## src/rtl/convolutional_encoder.sv

```systemverilog
// K=7 rate-1/2 convolutional encoder (g0=133, g1=171 octal) with 1/2, 2/3, 3/4 puncturing
// and a 2-entry output FIFO under ready/valid flow control on both sides.
module convolutional_encoder (
    input  logic       Clock,
    input  logic       Reset,
    input  logic       Start,
    input  logic       Stop,
    input  logic [1:0] Rate,
    input  logic       Input,
    input  logic       InputValid,
    output logic       InputReady,
    output logic       Output,
    output logic       OutputValid,
    input  logic       OutputReady
);

    localparam logic [1:0] RATE_1_2 = 2'd0;
    localparam logic [1:0] RATE_2_3 = 2'd1;
    localparam logic [1:0] RATE_3_4 = 2'd2;

    typedef enum logic [1:0] {IDLE, ENCODE, DRAIN} state_t;

    state_t     state;
    logic [5:0] s;
    logic [1:0] rate_q;
    logic [1:0] phase, phase_n;
    logic [1:0] count, count_n;
    logic [1:0] fifo, fifo_n;   // fifo[0] is the head
    logic       accept, pop;
    logic       coded_a, coded_b;
    logic       push_a, push_b;

    assign OutputValid = (count != 2'd0);
    assign Output      = fifo[0] & OutputValid;
    assign InputReady  = (state == ENCODE) &
                         ((count == 2'd0) | ((count == 2'd1) & OutputReady));
    assign accept      = InputReady & InputValid & ~Start;
    assign pop         = OutputValid & OutputReady;

    assign coded_a = Input ^ s[1] ^ s[2] ^ s[4] ^ s[5];
    assign coded_b = Input ^ s[0] ^ s[1] ^ s[2] ^ s[5];

    always_comb begin
        push_a  = 1'b1;
        push_b  = 1'b1;
        phase_n = 2'd0;
        case (rate_q)
            RATE_2_3: begin
                push_b  = (phase == 2'd0);
                phase_n = (phase == 2'd1) ? 2'd0 : phase + 2'd1;
            end
            RATE_3_4: begin
                push_a  = (phase != 2'd2);
                push_b  = (phase != 2'd1);
                phase_n = (phase == 2'd2) ? 2'd0 : phase + 2'd1;
            end
            default: ;
        endcase
    end

    // An accept only happens when the FIFO is empty after this cycle's pop,
    // so pushed bits always land at the head. Empty slots are kept at zero.
    always_comb begin
        fifo_n  = fifo;
        count_n = count;
        if (pop) begin
            fifo_n  = {1'b0, fifo[1]};
            count_n = count - 2'd1;
        end
        if (accept) begin
            if (push_a && push_b) begin
                fifo_n  = {coded_b, coded_a};
                count_n = 2'd2;
            end else if (push_a) begin
                fifo_n  = {1'b0, coded_a};
                count_n = 2'd1;
            end else begin
                fifo_n  = {1'b0, coded_b};
                count_n = 2'd1;
            end
        end
    end

    always_ff @(posedge Clock or posedge Reset) begin
        if (Reset) begin
            state  <= IDLE;
            s      <= '0;
            phase  <= '0;
            rate_q <= RATE_1_2;
            count  <= '0;
            fifo   <= '0;
        end else if (Start) begin
            state  <= ENCODE;
            s      <= '0;
            phase  <= '0;
            rate_q <= (Rate == 2'b11) ? RATE_1_2 : Rate;
            count  <= '0;
            fifo   <= '0;
        end else begin
            fifo  <= fifo_n;
            count <= count_n;
            if (accept) begin
                s     <= {s[4:0], Input};
                phase <= phase_n;
            end
            case (state)
                ENCODE:  if (Stop) state <= DRAIN;
                DRAIN:   if (count == 2'd0) state <= IDLE;
                default: state <= IDLE;
            endcase
        end
    end

endmodule

```

## config.mk

```make
export PLATFORM = ihp-sg13g2
export DESIGN_NAME = convolutional_encoder
export DESIGN_NICKNAME = d
export VERILOG_FILES = /design/src/rtl/convolutional_encoder.sv
export SDC_FILE = /design/constraint.sdc
export NUM_CORES = 1
export LEC_CHECK = 0
export ABC_AREA = 1
export BUFFER_PORTS_ARGS = -buffer_cell sg13g2_buf_2
export CAP_MARGIN = 20
export CORE_AREA = 25 25 88 91
export CTS_CLUSTER_DIAMETER = 30
export DETAILED_ROUTE_END_ITERATION = 8
export DIE_AREA = 0 0 113 116
export GPL_TIMING_DRIVEN = 0
export HOLD_SLACK_MARGIN = 0.15
export PLACE_DENSITY = 0.62
export SLEW_MARGIN = 20
export SYNTH_ARGS = -nofsm -noshare
export SYNTH_HDL_FRONTEND = slang
export SYNTH_SLANG_ARGS = --single-unit
```

## constraint.sdc

```tcl
create_clock -name Clock -period 1.1 [get_ports Clock]
set_input_delay 0 -clock Clock [delete_from_list [all_inputs] [get_ports Clock]]
set_output_delay 0 -clock Clock [all_outputs]
set_load 0.05 [all_outputs]
```

==> flow_metrics.py, run 1 <==
metrics = {
    "clock_tree": {
        "cts_tree": "built",
        "root_buffer": "buf_2",
        "clock-sinks": 16,
        "clk_path_buf_depth": 2,
        "cts_buffers": 5,
        "clk_latency_ns": 0.18,
        "ctsHtreeMaxLevel": 2,
        "clk_pin_slew_ns": 0.05,
    },
    "synthesis": {
        "syn_inst": 109,
        "seq_area_frac_synth": 0.497,
        "ys_warn_count": 1,
        "syn_nets": 118,
        "ys_seq_elements": 16,
        "synth_cell_types": 18,
        "syn_area_per_cell_sq_um": 14.5,
        "syn-cell-area_sq_mm": 0.00158,
    },
    "detailed_routing": {
        "drt_iter0_drc": 30,
        "route.vias.total": 740,
        "first_pass_iters": 4,
        "metal4WireLength_microns": 0,
        "wl_metal2_mm": 1.62,
        "avgRoutedWirePerCell_microns": 19.0,
        "routed_wl_mm": 2.69,
        "viasPerCell": 5.25,
        "ant_nets": 0,
        "metal3_length_mm": 1.06,
        "drc_errors": 0,
    },
    "sta": {
        "fanout_violations": 0,
        "finalCriticalPeriod_ns": 1.05,
        "hold_viol": 0,
        "drv_slew": 0,
        "fin_worst_skew_ns": 0.00191,
        "fin_crit_sh": 0.955,
        "fmax_mhz": 952,
        "timing.final.ws_setup_ns": 0.0495,
        "setup_viol": 0,
        "tightest_slew_ns": 0.219,
        "slew_headroom": 0.913,
    },
    "floorplan": {
        "taps": 0,
        "io_pins": 12,
        "dieWidth_microns": 113,
        "core_area_sq_mm": 0.00401,
        "start_util": 0.393,
        "die-area_sq_mm": 0.0131,
        "row_count": 17,
        "die_h_microns": 116,
    },
    "grt": {
        "grt_pass1_vias": 811,
        "grt_pass1_wl_mm": 4.64,
        "grt_overflow_total": 0,
        "grt_max_degree": 9,
        "grt_util_all_layers": 0.0325,
        "grt_antenna_before_repair": 0,
    },
    "final_layout": {
        "finalInstanceArea_sq_mm": 0.00198,
        "layout-drive-gt1-share": 0.191,
        "ff_latch_area_sq_um": 787,
        "area_delta_synth_final_pct": 25.4,
        "final_cell_mix": "nand2_1 (23), inv_1 (19), o21ai_1 (17)",
        "multi_input_area_sq_um": 642,
        "n_antenna_cell": 0,
        "n_fill_cell": 247,
        "nets": 152,
        "layout_commonest_cell": "nand2_1",
        "fin_util": 0.493,
    },
    "pwr": {
        "p_int_w": 0.00103,
        "powerDensity_mw_per_mm2": 660,
        "ir_worst_vdd_mv": 6.28,
        "p_sw_w": 0.000273,
        "power.share.clock": 0.162,
        "pwr-share-comb": 0.184,
        "seq_power_share": 0.654,
        "swShare": 0.209,
        "power.total_w": 0.00131,
        "power_leakage_nw": 137,
    },
    "place": {
        "place_area_sq_mm": 0.00171,
        "dp_hpwl_mm": 2.06,
        "post-place-ws_ns": -0.0158,
        "io_buffer_count": 11,
        "gp_congestion": 0.461,
    },
    "worst_hold_path": {
        "hold_depth": 2,
        "hold_path_startpoint": "s[3]",
        "hold_path_end": "s[4]",
        "min_path_type": "reg2reg",
    },
    "setup_path": {
        "cp_num_buf_inv": 2,
        "critPathTopFamily": "simple AND/OR/NAND/NOR gates",
        "critPathMaxFanout": 8,
        "reg2reg_to": "fifo[0]",
        "path_cells": "nand2b_2 -> nor3_2 -> nand2_2 -> nand2_2 -> buf_8 -> buf_4 -> nor2_1 -> nor2_1 -> a21oi_1",
        "ff2ff_setup_slack_ns": 0.05,
        "crit_required_ns": 1.17,
        "arrival_ns": 1.12,
        "crit_type": "reg2reg",
        "cp_slowest_cell": "dfrbpq_2",
        "rr_worst_depth": 9,
        "reg2reg_from": "state[1]",
        "startpoint_type": "flop",
        "critical_path.max_stage_delay_ns": 0.19,
        "critPathCaptureType": "flop",
    },
    "status": {
        "outcome": "completed",
    },
    "job": {
        "maxCapViolCount": 0,
    },
}
## timing repair
action,in CTS,in global routing
pin swaps,0,4
setup buffers,0,2
resized for setup,2,6
endpoints found under the hold margin,9,0
hold buffers,10,0
setup endpoints to repair,4,9
## worst max path at each step
stage	start	endpoint	slack, ns	cells after the start
after floorplan	state[1]	fifo[0]	-0.03	7
after global placement	count[0]	fifo[1]	0.17	8
after detailed placement	state[1]	phase[1]	-0.02	8
after CTS	state[1]	phase[0]	0.04	8
after global routing	state[1]	fifo[0]	-0.002	9
final	state[1]	fifo[0]	0.05	9
## synth_stat cells, drive strengths merged
cell type,instances,area share
nand3,8,0.046
nor2,6,0.030
nor4,1,0.0069
a21oi,3,0.017
nand3b,4,0.032
o21ai,17,0.098
buf,2,0.030
nand2b,3,0.021
dfrbpq,16,0.50
inv,19,0.066
and2,1,0.0058
nor2b,2,0.012
xor2,1,0.0092
nand2,25,0.12
nor3,1,0.010
## final cells by class
type | instances | share of cell area
Sequential cell | 16 | 0.398
Multi-Input combinational cell | 72 | 0.325
Timing Repair Buffer | 27 | 0.178
Inverter | 19 | 0.0523
Buffer | 2 | 0.0239
Clock buffer | 5 | 0.0229
## cells by family after synthesis
family	after synthesis	synth area share
AND/OR/NAND/NOR	51	0.283
AO/OA/AOI/OAI	20	0.115
buffers and inverters	21	0.0955
flip-flops	16	0.497
XOR/XNOR	1	0.00921
## worst min-delay path, delay by kind of cell (launching register included)
family	cells	cell delay, ns
compound gates	1	0.04
flops	1	0.18
simple gates	1	0.04
## metrics by stage
stage          std cells  hold WS (ns)  setup TNS [ns]
2_1_floorplan        109        0.0527         -0.0971
3_3_place_gp         120         0.163               0
3_5_place_dp         124         0.166         -0.0162
4_1_cts              139         0.284               0
5_1_grt              141         0.320        -0.00237
6_report             141         0.283               0
## registers in the layout, summed over array words and instances (netlist names)
signal / count
s: 6
count: 2
fifo: 2
phase: 2
rate_q: 2
state: 2
## layer usage
layer | up-vias | GRT usage | share of wire
Metal1 | 425 | - | -
Metal2 | 315 | 0.0823 | 0.60
Metal3 | 0 | 0.0507 | 0.40
Metal4 | 0 | 0 | 0
Metal5 | - | 0 | 0
## power by group through the flow
stage                     Combinational, W  Clock (W)  Sequential, W
after floorplan                   0.000146          0       0.000857
after global placement            0.000193          0       0.000862
after detailed placement          0.000201          0       0.000862
after CTS                         0.000225   0.000222       0.000851
after global routing              0.000263   0.000249       0.000855
final                             0.000240   0.000212       0.000854
Note: power is estimated with default switching activity, not from simulation.
==> run 2: changes to the inputs <==
CORE_AREA = unset   (was 25 25 88 91)
CORE_MARGIN = 25   (was unset)
CORE_UTILIZATION = 40   (was unset)
CTS_CLUSTER_DIAMETER = 60   (was 30)
DIE_AREA = unset   (was 0 0 113 116)
SKIP_LAST_GASP = 1   (was unset)
==> run 2 against run 1 <==
Final area down 2.8%. Utilization up 2.0 points. Non-clock buffer count down 1. Routed wire length down 0.22%. Clock power about the same. Die area down 3.0%. Global-route usage up 0.22 points. Clock skew up 0.0025 ns. Flip-flop and latch count unchanged. Largest power group unchanged.
==> flow_metrics.py, run 2 (synthesized netlist as in run 1, its figures left out) <==
metrics = {
    "detailed_routing": {
        "routed_wl_mm": 2.68,
        "avgRoutedWirePerCell_microns": 19.1,
        "first_pass_iters": 4,
        "ant_nets": 0,
        "drc_errors": 0,
        "viasPerCell": 5.51,
        "drt_iter0_drc": 35,
        "route.vias.total": 772,
    },
    "setup_path": {
        "crit_required_ns": 1.16,
        "rr_worst_depth": 7,
        "crit_type": "reg2reg",
        "ff2ff_setup_slack_ns": 0.09,
        "reg2reg_to": "fifo[1]",
        "critPathMaxFanout": 4,
        "startpoint": "state[1]",
        "arrival_ns": 1.07,
        "reg2reg_from": "state[1]",
        "critPathCaptureType": "flop",
        "startpoint_type": "flop",
    },
    "final_layout": {
        "n_antenna_cell": 0,
        "top_register": "s",
        "finalInstanceArea_sq_mm": 0.00192,
        "n_fill_cell": 212,
        "layout-drive-gt1-share": 0.179,
        "nets": 151,
        "layout_commonest_cell": "nand2_1",
        "largest_register_ffs": 6,
        "fin_util": 0.513,
        "final_cell_mix": "nand2_1 (23), inv_1 (19), o21ai_1 (17)",
        "area_delta_synth_final_pct": 21.9,
    },
    "floorplan": {
        "core_area_sq_mm": 0.00374,
        "row_count": 16,
        "start_util": 0.421,
        "die-area_sq_mm": 0.0127,
        "taps": 0,
        "io_pins": 12,
        "die_h_microns": 113,
        "dieWidth_microns": 113,
    },
    "grt": {
        "grt_util_all_layers": 0.0347,
        "grt_overflow_total": 0,
        "grt_antenna_before_repair": 0,
        "grt_pass1_wl_mm": 4.54,
        "grt_pass1_vias": 773,
        "grt_max_degree": 9,
    },
    "clock_tree": {
        "cts_tree": "built",
        "root_buffer": "buf_2",
        "clk_latency_ns": 0.19,
        "clock-sinks": 16,
        "clk_pin_slew_ns": 0.05,
        "ctsHtreeMaxLevel": 2,
        "cts_buffers": 5,
        "clk_path_buf_depth": 2,
    },
    "sta": {
        "setup_viol": 0,
        "rsz0062_at_grt": "true",
        "hold_viol": 0,
        "fin_crit_sh": 0.917,
        "drv_slew": 0,
        "fin_worst_skew_ns": 0.00440,
        "slew_headroom": 0.909,
        "timing.final.ws_setup_ns": 0.0917,
        "fmax_mhz": 992,
        "finalCriticalPeriod_ns": 1.01,
        "tightest_slew_ns": 0.229,
        "fanout_violations": 0,
    },
    "worst_hold_path": {
        "min_path_type": "in2async",
    },
    "place": {
        "io_buffer_count": 11,
        "gp_congestion": 0.479,
        "place_area_sq_mm": 0.00171,
        "dp_hpwl_mm": 1.95,
        "post-place-ws_ns": -0.0179,
    },
    "pwr": {
        "ir_worst_vdd_mv": 4.11,
        "powerDensity_mw_per_mm2": 674,
        "power_leakage_nw": 126,
    },
    "job": {
        "maxCapViolCount": 0,
    },
    "status": {
        "outcome": "completed",
    },
}
[run 2: how the worst max path moves through the flow]
stage / to
finish: fifo[1]
global route: fifo[1]
CTS: fifo[0]
detailed placement: phase[0]
global placement: fifo[1]
floorplan: fifo[0]
[run 2: routing by layer]
layer,vias up,wire length [microns],track usage
Metal1,424,-,-
Metal2,317,1520,0.0937
Metal3,31,1050,0.0503
Metal4,0,102,0
Metal5,-,0,0
[run 2: worst max-delay path, stage by stage, from the launching register on]
cell and delay (ns):
dfrbpq_1 0.18, nand2b_2 0.11, nor3_2 0.12, nand2_2 0.09, nor2_2 0.10, nor2b_1 0.16, nand2_1 0.07, o21ai_1 0.04
[run 2: area by class of cell]
type	instances	area, sq um	share of cell area
clock buffer	5	45.4	0.0236
multi-input combinational	72	642	0.334
inverter	19	103	0.0538
buffer	1	23.6	0.0123
sequential	16	786	0.409
timing repair buffer	27	321	0.167
[run 2: stage by stage]
| stage | total power [W] | instances | hold slack (ns) | setup TNS [ns] |
|---|---|---|---|---|
| 6_report | 0.00130 | 140 | 0.270 | 0 |
| 5_1_grt | 0.00135 | 140 | 0.277 | -0.0132 |
| 4_1_cts | 0.00130 | 138 | 0.267 | 0 |
| 3_5_place_dp | 0.00106 | 124 | 0.164 | -0.0486 |
| 3_3_place_gp | 0.00105 | 120 | 0.153 | 0 |
| 2_1_floorplan | 0.00100 | 109 | 0.0527 | -0.0971 |
[run 2: what timing repair did]
item                                    4_1_cts  5_1_grt
pin swaps                                     0        3
hold buffers                                  9        0
endpoints found under the hold margin         8        0
endpoints found under the setup margin        7        9
resized for setup                             2        4
setup buffers                                 0        3
[run 2: report_power, final]
group	switching (W)	internal [W]
clock network	0.000125	0.0000897
registers	0.0000165	0.000835
logic	0.000131	0.0000978
==> run 3: changes to the inputs <==
CORE_MARGIN = unset   (was 25)
PLACE_DENSITY = 0.64   (was 0.62)
SETUP_SLACK_MARGIN = 0.1   (was unset)
clock period = 0.9 ns   (was 1.1 ns; I/O delays follow)
==> run 3 against run 2 <==
The run now ends with negative setup slack unresolved. Flip-flop and latch count stayed put. Combinational power is 59% higher. Die area is 25% lower. Register-to-register slack worse by 0.22 ns. Routed wire length is 11% higher. Worst hold slack worse by 0.14 ns. Sequential share of layout area is 3.9 points lower. Utilization is 5.0 points higher. First-iteration DRC count is 74% higher. Cell count is 8.6% higher. Count of clock-buffer cells in the layout stayed put. Critical path type unchanged.
==> flow_metrics.py, run 3 (synthesized netlist as in run 1, its figures left out) <==
metrics = {
    "status": {
        "outcome": "finished with violations",
        "violations": "negative setup slack",
    },
    "grt": {
        "grt_antenna_before_repair": 0,
        "grt_overflow_total": 0,
        "grt_util_all_layers": 0.0473,
        "metal2_usage": 0.135,
        "grt_max_degree": 9,
        "busiest_layer": "Metal2",
        "use_metal4": 0,
        "use_metal3": 0.0637,
        "grt_pass1_wl_mm": 4.55,
        "grt_pass1_vias": 791,
    },
    "setup_path": {
        "rr_worst_depth": 9,
        "critPathMaxFanout": 8,
        "reg2reg_to": "s[2]",
        "startpoint": "state[1]",
        "startpoint_type": "flop",
        "crit_type": "reg2reg",
        "reg2reg_from": "state[1]",
        "ff2ff_setup_slack_ns": -0.12,
        "critPathCaptureType": "flop",
        "arrival_ns": 1.08,
        "crit_required_ns": 0.96,
        "worstSetupEndpoint": "s[2]",
    },
    "worst_hold_path": {
        "min_path_type": "in2reg",
    },
    "sta": {
        "finalCriticalPeriod_ns": 1.02,
        "worst_hold_slack_ns": 0.125,
        "fanout_violations": 0,
        "drv_slew": 0,
        "fmax_mhz": 976,
        "rsz0062_at_grt": "true",
        "tightest_slew_ns": 0.245,
        "timing.final.ws_setup_ns": -0.125,
        "hold_viol": 0,
        "fin_crit_sh": 1.14,
        "fin_worst_skew_ns": 0.0125,
        "slew_headroom": 0.902,
        "setup_viol": 13,
    },
    "pwr": {
        "powerDensity_mw_per_mm2": 786,
        "power.share.clock": 0.159,
        "seq_power_share": 0.623,
        "pwr-share-comb": 0.218,
        "power_leakage_nw": 118,
        "power.total_w": 0.00167,
        "ir_worst_vdd_mv": 5.02,
        "p_int_w": 0.00131,
        "swShare": 0.217,
        "p_sw_w": 0.000363,
    },
    "detailed_routing": {
        "drc_errors": 0,
        "drt_iter0_drc": 61,
        "metal4WireLength_microns": 103,
        "viasPerCell": 5.24,
        "first_pass_iters": 4,
        "metal3_length_mm": 1.06,
        "routed_wl_mm": 2.97,
        "wl_metal2_mm": 1.81,
        "avgRoutedWirePerCell_microns": 19.5,
        "route.vias.total": 797,
        "ant_nets": 0,
    },
    "clock_tree": {
        "cts_buffers": 5,
        "clk_path_buf_depth": 2,
        "clk_latency_ns": 0.19,
        "hold_buffers": 7,
        "ctsHtreeMaxLevel": 2,
        "cts_tree": "built",
        "clock-sinks": 16,
        "root_buffer": "buf_2",
        "clk_pin_slew_ns": 0.06,
    },
    "final_layout": {
        "nets": 163,
        "top_register": "s",
        "layout_commonest_cell": "nand2_1",
        "area_delta_synth_final_pct": 34.9,
        "fin_util": 0.563,
        "ff_latch_area_sq_um": 787,
        "final_cell_mix": "nand2_1 (18), inv_1 (17), o21ai_1 (17)",
        "instances_no_fill": 152,
        "multi_input_area_sq_um": 680,
        "largest_register_ffs": 6,
        "n_fill_cell": 211,
        "n_antenna_cell": 0,
        "layout-drive-gt1-share": 0.270,
    },
    "place": {
        "gp_congestion": 0.463,
        "dp.cells": 124,
        "io_buffer_count": 11,
        "dp_hpwl_mm": 1.96,
    },
    "floorplan": {
        "core_area_sq_mm": 0.00377,
        "die_h_microns": 97.8,
        "die-area_sq_mm": 0.00956,
        "row_count": 16,
        "io_pins": 12,
        "start_util": 0.418,
        "dieWidth_microns": 97.8,
        "taps": 0,
    },
    "job": {
        "maxCapViolCount": 0,
    },
}
## run 3: worst min path at each step
stage | start | endpoint | slack, ns | cells after the start
global placement | Stop | state[0] | 0.15 | 2
CTS | Start | count[1] | 0.1 | 5
global route | Start | fifo[0] | 0.12 | 5
floorplan | Start | state[1] | 0.05 | 1
finish | Start | fifo[0] | 0.13 | 5
detailed placement | Stop | state[0] | 0.16 | 2
## run 3: what timing repair did
item / 4_1_cts / 5_1_grt
setup buffers: 7 / 9
hold endpoints to repair: 8 / 2
endpoints found under the setup margin: 13 / 15
resized for setup: 11 / 14
pin swaps: 4 / 6
## run 3: metal layers
| metal | share of wire | vias up |
|---|---|---|
| Metal1 | - | 446 |
| Metal2 | 0.61 | 330 |
| Metal3 | 0.36 | 21 |
| Metal4 | 0.035 | 0 |
| Metal5 | 0 | - |
## run 3: power by group through the flow
| stage | sequential (W) | combinational (W) | clock, W |
|---|---|---|---|
| 6_report | 0.00104 | 0.000364 | 0.000265 |
| 5_1_grt | 0.00105 | 0.000396 | 0.000295 |
| 4_1_cts | 0.00104 | 0.000318 | 0.000268 |
| 3_5_place_dp | 0.00105 | 0.000244 | 0 |
| 3_3_place_gp | 0.00105 | 0.000234 | 0 |
| 2_1_floorplan | 0.00105 | 0.000179 | 0 |
## run 3: layout make-up
class | instances | share of cell area
flip-flops and latches | 16 | 0.370
repair buffers | 38 | 0.216
inverters | 19 | 0.0503
plain buffers | 2 | 0.0222
clock buffers | 5 | 0.0213
multi-input cells | 72 | 0.320
## run 3: worst max-delay path, stage by stage (launching register included)
cell	delay, ns
dfrbpq_2	0.20
nand2b_2	0.11
nor3_2	0.10
nand2_2	0.09
nor2_2	0.08
buf_8	0.09
buf_16	0.07
buf_1	0.07
nand2_2	0.04
o21ai_1	0.04
## run 3: metrics by stage
stage	TNS, ns	cell area (sq um)	setup WS [ns]
finish	-1.15	2130	-0.125
global route	-1.92	2130	-0.192
detailed placement	-1.67	1710	-0.206
floorplan	-2.35	1580	-0.231
CTS	-1.21	1990	-0.132
global placement	-0.0991	1680	-0.0280
